### src/rtl/signed_seq_divider.sv
// Signed 32/16 sequential divider: 32-cycle radix-2 restoring loop on operand
// magnitudes, then a sign-fix cycle. Quotient truncates toward zero; remainder follows the dividend's sign.
module signed_seq_divider #(
    parameter int N_ITER = 32
) (
    input  logic        clk,
    input  logic        rst_n,
    input  logic        start,
    input  logic [31:0] dividend,
    input  logic [15:0] divisor,
    output logic        busy,
    output logic        done,
    output logic [15:0] quotient,
    output logic [15:0] remainder,
    output logic        ovf,
    output logic        dbz
);

    typedef enum logic [1:0] {IDLE, LOAD, DIV, FIX} state_t;

    state_t      state, state_nxt;
    logic [31:0] dvd_r;
    logic [15:0] dvs_r;
    logic [31:0] acc;      // dividend magnitude shifts out MSB-first, quotient bits shift in
    logic [15:0] dmag;
    logic [32:0] prem;
    logic        qneg, rneg;
    logic [5:0]  cnt;

    logic        accept, last_iter;
    logic [33:0] trial;
    logic        fits;
    logic [32:0] qmag, qsgn;
    logic [15:0] rsgn;
    logic        ovf_c;

    assign accept    = (state == IDLE) && start;
    assign last_iter = (cnt == 6'(N_ITER - 1));
    assign busy      = (state != IDLE);

    always_ff @(posedge clk or negedge rst_n) begin
        if (!rst_n) state <= IDLE;
        else        state <= state_nxt;
    end

    always_comb begin
        state_nxt = state;
        case (state)
            IDLE: if (start)     state_nxt = LOAD;
            LOAD:                state_nxt = DIV;
            DIV:  if (last_iter) state_nxt = FIX;
            FIX:                 state_nxt = IDLE;
            default:             state_nxt = IDLE;
        endcase
    end

    // One restoring step: shift next dividend bit into the partial remainder, try a subtract.
    assign trial = {1'b0, prem[31:0], acc[31]} - {18'b0, dmag};
    assign fits  = ~trial[33];

    assign qmag  = {1'b0, acc};
    assign qsgn  = qneg ? (~qmag + 33'd1) : qmag;
    assign rsgn  = rneg ? (~prem[15:0] + 16'd1) : prem[15:0];
    assign ovf_c = qneg ? (acc > 32'h0000_8000) : (acc > 32'h0000_7FFF);

    always_ff @(posedge clk or negedge rst_n) begin
        if (!rst_n) begin
            dvd_r <= '0;
            dvs_r <= '0;
            acc   <= '0;
            dmag  <= '0;
            prem  <= '0;
            qneg  <= 1'b0;
            rneg  <= 1'b0;
            cnt   <= '0;
        end else begin
            case (state)
                IDLE: if (accept) begin
                    dvd_r <= dividend;
                    dvs_r <= divisor;
                end
                LOAD: begin
                    // Two's-complement negate in the operand width yields the unsigned
                    // magnitude even for the most negative value.
                    acc  <= dvd_r[31] ? (~dvd_r + 32'd1) : dvd_r;
                    dmag <= dvs_r[15] ? (~dvs_r + 16'd1) : dvs_r;
                    qneg <= dvd_r[31] ^ dvs_r[15];
                    rneg <= dvd_r[31];
                    prem <= '0;
                    cnt  <= '0;
                end
                DIV: begin
                    prem <= fits ? trial[32:0] : {prem[31:0], acc[31]};
                    acc  <= {acc[30:0], fits};
                    cnt  <= cnt + 6'd1;
                end
                default: ;
            endcase
        end
    end

    // Results change only on the done cycle and hold until the next one.
    always_ff @(posedge clk or negedge rst_n) begin
        if (!rst_n) begin
            done      <= 1'b0;
            quotient  <= '0;
            remainder <= '0;
            ovf       <= 1'b0;
            dbz       <= 1'b0;
        end else begin
            done <= (state == FIX);
            if (state == FIX) begin
                if (dmag == 16'd0) begin
                    quotient  <= '0;
                    remainder <= dvd_r[15:0];
                    ovf       <= 1'b0;
                    dbz       <= 1'b1;
                end else begin
                    quotient  <= qsgn[15:0];
                    remainder <= rsgn;
                    ovf       <= ovf_c;
                    dbz       <= 1'b0;
                end
            end
        end
    end

endmodule
### config.mk
export PLATFORM = asap7
export DESIGN_NAME = signed_seq_divider
export DESIGN_NICKNAME = d
export VERILOG_FILES = /design/src/rtl/signed_seq_divider.sv
export SDC_FILE = /design/constraint.sdc
export NUM_CORES = 1
export LEC_CHECK = 0
export BUFFER_PORTS_ARGS = -buffer_cell BUFx3_ASAP7_75t_R
export CAP_MARGIN = 10
export CORE_MARGIN = 3
export CORE_UTILIZATION = 60
export CORNER = BC
export DETAILED_ROUTE_END_ITERATION = 16
export GPL_TIMING_DRIVEN = 0
export PLACE_DENSITY = 0.81
export SETUP_SLACK_MARGIN = 20.0
export SLEW_MARGIN = 0
export SYNTH_ARGS = -nofsm -noshare
export SYNTH_HDL_FRONTEND = slang
export SYNTH_SLANG_ARGS = --single-unit
### constraint.sdc
# times in ps, capacitances in fF
create_clock -name clk -period 880 [get_ports clk]
set_clock_uncertainty 10 [all_clocks]
set_input_delay 88 -clock clk [delete_from_list [all_inputs] [get_ports clk]]
set_output_delay 88 -clock clk [all_outputs]
set_load 5 [all_outputs]
==> out/results.ini, run 1 <==
[yosys]
seq_area_frac_synth_pct=39.8
ys_ff_latch=173
netlist_area_um2=165
avgSynthCellArea_um2=0.140
synthArstFlopShare_pct=100
synth_cell_type_count=47
ys.flop_type=DFFASRHQNx1
synthCells=1176
yosysWarningCount=1

[drt]
drtIter0Drc=344
dr.pass1.iters=4
vias=12200
vias_per_cell=7.70
wl_per_cell_um=2.38
wl_um=3780
route.detailed.drc=0
ant_nets=0

[die]
die_w_um=22.6
pin_count=87
coreArea_um2=268
dieHeight_um=22.6
design.die.area_um2=510
rows=60
initial_utilization_pct=61.6

[sta]
finalMaxSlewViolations=0
rsz0062_at_grt=false
fin_crit_sh_pct=40.3
finalWorstSetupSlack_ps=525
slew_headroom_pct=59.8
totalNegativeSetupSlack_ps=0
period_needed_ps=355
hold_viol=0
worstMarginPinSlew_ps=129
setup_viol=0
fmax_mhz=2820

[power_and_ir_drop]
ir_drop_v=0.00570
power.share.sequential_pct=26.1
power.leakage_uw=0.0990
p_int_uw=1470
switching_share_pct=40.9
p_clk_share_pct=10.1
switchingPower_uw=1020
pwr-share-comb_pct=63.8
cellPowerDensity_nw_per_um2=13100

[hold_path]
hold_start=dividend[24]
hold_depth=2
whs_endpoint=dvd_r[24]$_DFFE_PN0P_
min_path_type=in -> reg

[critical_path]
cp_max_fo=7
ff2ff_path_depth=12
arrival_ps=391
critPathRequiredTime_ps=917
start_kind=flop
rr_startpoint=dmag[0]$_DFFE_PN0P_
cp-end-kind=flop
timing.rr.end=prem[15]$_DFFE_PN0P_
startpoint=dmag[0]$_DFFE_PN0P_
reg2reg_slack_ps=525
worstSetupPathType=reg -> reg

[global_route]
grt_start_max_net_pins=77
grt_overflow=0
grt_pass1_wl_um=5790
grt_pass1_vias=10700
grt_usage_pct=8.80

[outcome]
status=finished clean

[clock_tree]
cts_buffer_depth=2
cts_setup_buffers=0
cts_sinks=173
ctsResizeCount=0
root_buffer=BUFx4
insertion_delay_ps=69
postCtsHoldBufs=0
cts_tree=built
clk_pin_slew_worst_paths_ps=20
htreeDepth=4
cts_made_buffers=17

[layout]
final_layout_size_suffix_gt1_share_pct=31.7
finalNetCount=1507
area_growth_pct=15.2
final_cell_count_no_fill=1586
fin_area_um2=190
fill_cells=1461
antenna_cells=0

[place]
dpl.hpwl_um=2970
placed_area_um2=184
dp_slack_ps=535
placedCellCount=1556
place.gp.congestion=0.619
place.port_buffers=86

[job]
drv_cap=0

==> worst max path at each step <==
stage	slack [ps]	to	cells past startpoint
2_1_floorplan	558	prem[15]$_DFFE_PN0P_	12
3_3_place_gp	540	prem[8]$_DFFE_PN0P_	12
3_5_place_dp	535	prem[15]$_DFFE_PN0P_	12
4_1_cts	530	prem[15]$_DFFE_PN0P_	12
5_1_grt	516	prem[12]$_DFFE_PN0P_	12
6_report	525	prem[15]$_DFFE_PN0P_	12
==> synthesized netlist by cell type (31+ instances only) <==
cell         number  share of area [%]
AND2x2           67                3.6
AND3x1           53                2.8
AO21x1          179                9.5
BUFx2            70                3.1
DFFASRHQNx1     173                 40
INVx1           103                2.7
NAND2x1          39                2.1
NOR2x1           79                4.2
OAI21x1          31                2.2
OR3x1            31                1.6
XNOR2x2          59                5.7
XOR2x2           45                4.4
==> layer usage <==
layer  wire length (um)  vias to the layer above  global-route usage, %
M4                  547                       84                   3.31
M7                    0                        -                      0
M6                    0                        0                      0
M3                 1850                      887                   17.7
M5                  105                        0                   1.93
M1                    -                     4455                      -
M2                 1270                     6786                   20.0
==> power by group through the flow <==
stage | Sequential, uW | Clock (uW) | Combinational, uW
after floorplan | 629 | 0 | 1390
after global placement | 653 | 0 | 1560
after detailed placement | 654 | 0 | 1580
after CTS | 648 | 252 | 1580
after global routing | 659 | 261 | 1640
final | 649 | 252 | 1590
==> layout by cell type, fill, tap and decap left out, types with 4 or more instances in the layout <==
cell / count
OAI22x1: 22
BUFx10: 16
AO22x1: 22
XOR2x2: 45
DFFASRHQNx1: 173
AO221x1: 10
TIEHIx1: 173
AOI22x1: 4
OR2x2: 14
MAJx2: 6
AOI21x1: 12
OA211x2: 30
AND4x1: 27
AND5x1: 11
OR3x1: 31
OAI21x1: 31
AO21x1: 179
AND2x2: 67
NAND2x1: 39
AO32x1: 19
AOI211x1: 4
INVx1: 103
BUFx2: 70
XNOR2x2: 59
AND3x1: 53
BUFx3: 94
OA21x2: 30
NOR2x1: 79
==> final cells by class <==
class	instances	area [um^2]	area share [%]
Multi-Input combinational cell	817	88.5	46.6
Sequential cell	173	65.6	34.5
Timing Repair Buffer	88	8.18	4.31
Tie cell	173	7.57	3.98
Buffer	82	6.27	3.30
Inverter	103	4.51	2.37
Clock buffer	18	3.60	1.90
Tap cell	120	3.50	1.84
Clock inverter	12	2.27	1.20
==> stage by stage <==
step                      util, %  hold WS [ps]  total power [uW]
after floorplan                 -          26.9              2020
after global placement       68.5          28.3              2210
after detailed placement     68.8          28.7              2230
after CTS                    71.0          21.6              2480
after global routing         71.0          16.1              2570
final                        71.0          17.6              2490
==> flip-flops by register name, summed over array words and instances, names as in the netlist <==
| register | cells |
|---|---|
| state | 2 |
| dmag | 16 |
| prem | 32 |
| rneg | 1 |
| dvs_r | 16 |
| dvd_r | 32 |
| cnt | 6 |
| dbz | 1 |
| quotient | 16 |
| qneg | 1 |
| acc | 32 |
| remainder | 16 |
| done | 1 |
| ovf | 1 |
==> cells by family (layout without fill, tap and decap cells) <==
group                      Yosys count  count (layout)  synth area share, %
buffers and inverters              185             303                 6.53
adders and majority gates            7               7                0.601
AOI/OAI and AO/OA                  373             373                 24.3
other                                1             173               0.0265
and+or+nand+nor                    331             331                 18.4
DFF                                173             173                 39.8
xor gates and xnor gates           106             106                 10.3
==> critical path: stages (launching register included) <==
cell and delay [ps]:
DFFASRHQNx1 52, INVx1 17, AND2x2 19, FAx1 19, MAJx2 26, OA211x2 25
OA211x2 26, AOI211x1 30, OA211x2 29, BUFx2 22, AO211x2 22, XNOR2x2 25
OAI22x1 10
Power figures use the tool's default switching activity.
==> inputs of run 2 (changes only) <==
Clock period 880 ps to 350 ps, I/O delays scaled along.
==> run 2 against run 1 <==
  * Register-to-register slack worse by 500 ps
  * Largest power group unchanged
  * Combinational power increased to 2.7 times the previous value
  * Critical endpoint is now acc[29]$_DFFE_PN0P_
  * Total power grew to 2.6 times the previous value
  * Setup slack got worse by 500 ps
  * Critical path depth fell by 2
  * Worst hold slack lost 15 ps
  * Routed wire length is 5.9% higher
  * Flip-flop and latch count did not move
  * Highest routed layer is now M6
==> out/results.ini, run 2 (same netlist as run 1, synthesis figures left out) <==
[critical_path]
cp-end-kind=flop
arrival_ps=366  ; -25 ps
critPathRequiredTime_ps=390  ; -527 ps
worstSetupPathType=reg -> reg
reg2reg_slack_ps=24  ; -501 ps
start_kind=flop
cp_max_fo=9  ; +2

[drt]
route.detailed.drc=0  ; unchanged
wl_um=4000  ; +5.9%
wl_per_cell_um=2.29  ; -4.0%
dr.pass1.iters=6  ; +2
wl_m4_um=567  ; +3.7%
m2_length_um=1320  ; +4.1%
ant_nets=0  ; unchanged
drtIter0Drc=333  ; -3.2%
route.m3.wl_um=1990  ; +7.6%
vias=13000  ; +6.6%
vias_per_cell=7.44  ; -3.4%

[layout]
layout_common_cells=BUFx2, AO21x1, DFFASRHQNx1, TIEHIx1, BUFx3
finalNetCount=1671  ; +11%
final_util_pct=75.7  ; +4.8 points
layout_commonest_cell=BUFx2
reg.largest.list=acc (32), dvd_r (32), prem (32)
area_growth_pct=22.9
final_layout_size_suffix_gt1_share_pct=38.8  ; +7.1 points
antenna_cells=0  ; unchanged

[sta]
fmax_mhz=3070  ; +8.8%
hold_viol=0  ; unchanged
setup_viol=0  ; unchanged
slew_headroom_pct=51.4  ; -8.4 points
totalNegativeSetupSlack_ps=0  ; unchanged
fin_crit_sh_pct=93.1  ; +53 points
worstMarginPinSlew_ps=156  ; +26.9 ps
period_needed_ps=326  ; -28.7 ps
finalMaxSlewViolations=0  ; unchanged
rsz0062_at_grt=true

[power_and_ir_drop]
ir_drop_v=0.0144  ; +150%
power.leakage_uw=0.107  ; +8.6%
power.share.sequential_pct=25.1  ; -1.0 points
p_clk_share_pct=9.8  ; -0.3 points
pwr-share-comb_pct=65.1  ; +1.3 points
p_int_uw=3860  ; +160%
switching_share_pct=40.5  ; -0.40 points
cellPowerDensity_nw_per_um2=32000  ; +140%
switchingPower_uw=2630  ; +160%

[die]
dieHeight_um=22.6  ; unchanged
rows=60  ; unchanged
design.die.area_um2=510  ; unchanged
die_w_um=22.6  ; unchanged
coreArea_um2=268  ; unchanged
pin_count=87  ; unchanged
initial_utilization_pct=61.6  ; unchanged

[job]
drv_cap=0  ; unchanged

[clock_tree]
clk_pin_slew_worst_paths_ps=20  ; about the same
cts_buffer_depth=2  ; unchanged
cts_tree=built
insertion_delay_ps=68  ; about the same
cts_sinks=173  ; unchanged
htreeDepth=4  ; unchanged
cts_made_buffers=17  ; unchanged
root_buffer=BUFx4

[place]
place.gp.congestion=0.619  ; unchanged
place.port_buffers=86  ; unchanged
dpl.hpwl_um=2970  ; unchanged

[hold_path]
min_path_type=in -> reg

[global_route]
grt_pass1_wl_um=6130  ; +5.8%
busiest_layer=M2
grt_util_m4_pct=3.07  ; -0.24 points
grt_overflow=0  ; unchanged
grt_pass1_vias=11500  ; +6.9%
gr-usage-m2_pct=20.8  ; +0.89 points
grtUsagem3_pct=19.1  ; +1.5 points
grt_usage_pct=9.28  ; +0.48 points
grt_start_max_net_pins=77  ; unchanged

[outcome]
status=finished clean

==> run 2: path summary, 6_finish.rpt <==
kind                                                 from                   endpoint  cells after the start
min in group asynchronous                           rst_n       prem[22]$_DFFE_PN0P_                      5
max in group asynchronous                           rst_n            dbz$_DFFE_PN0P_                      6
worst min-delay path                         dividend[21]      dvd_r[21]$_DFFE_PN0P_                      5
worst max register to register       dvd_r[2]$_DFFE_PN0P_        acc[29]$_DFFE_PN0P_                     10
worst max-delay path                 dvd_r[2]$_DFFE_PN0P_        acc[29]$_DFFE_PN0P_                     10
worst min register to register  remainder[11]$_DFFE_PN0P_  remainder[11]$_DFFE_PN0P_                      1
==> run 2: power by group through the flow <==
stage          logic (uW)  clock network [uW]  registers [uW]
4_1_cts              4130                 634            1630
5_1_grt              4370                 657            1650
3_3_place_gp         3920                   0            1640
6_report             4230                 634            1630
3_5_place_dp         3970                   0            1650
2_1_floorplan        3490                   0            1580
==> run 2: critical path: stages, from the launching register on <==
cell	delay [ps]
DFFASRHQNx1	61
AND5x2	37
AND2x4	17
AND5x2	32
AND3x2	26
AND4x1	26
BUFx6f	17
AND3x1	23
AO21x1	17
XOR2x2	25
OA22x2	15
==> run 2: metal layers <==
layer / up-vias / share of wire, %
M3: 983 / 50
M7: - / 0
M2: 7169 / 33
M4: 84 / 14
M1: 4782 / -
M5: 2 / 2.9
M6: 0 / 0.050
==> run 2: timing repair <==
action / CTS / global route
hold buffers: 144 / 3
endpoints found under the hold margin: 84 / 6
pin swaps: 2 / 8
endpoints found under the setup margin: 13 / 15
gates resized for setup: 2 / 10
setup buffers: 4 / 13
==> run 2: area by class of cell <==
| type | count | area [um^2] |
|---|---|---|
| clock inverters | 12 | 2.27 |
| flip-flops and latches | 173 | 65.6 |
| well taps | 120 | 3.50 |
| plain buffers | 82 | 6.47 |
| clock buffers | 18 | 3.60 |
| inverters | 103 | 4.53 |
| repair buffers | 252 | 20.4 |
| tie cells | 173 | 7.57 |
| fillers | 1311 | 65.0 |
| multi-input cells | 817 | 88.7 |
==> run 2: stage by stage <==
stage | instance area, um^2 | worst slack (ps) | instances | hold slack (ps) | total power, uW
after floorplan | 172 | 27.9 | 1348 | 8.10 | 5070
after global placement | 183 | 9.54 | 1554 | 28.3 | 5560
after detailed placement | 184 | 4.91 | 1556 | 28.7 | 5610
after CTS | 201 | 22.5 | 1734 | 1.12 | 6390
after global routing | 203 | 18.7 | 1750 | 0.424 | 6680
final | 203 | 24.2 | 1750 | 2.53 | 6490
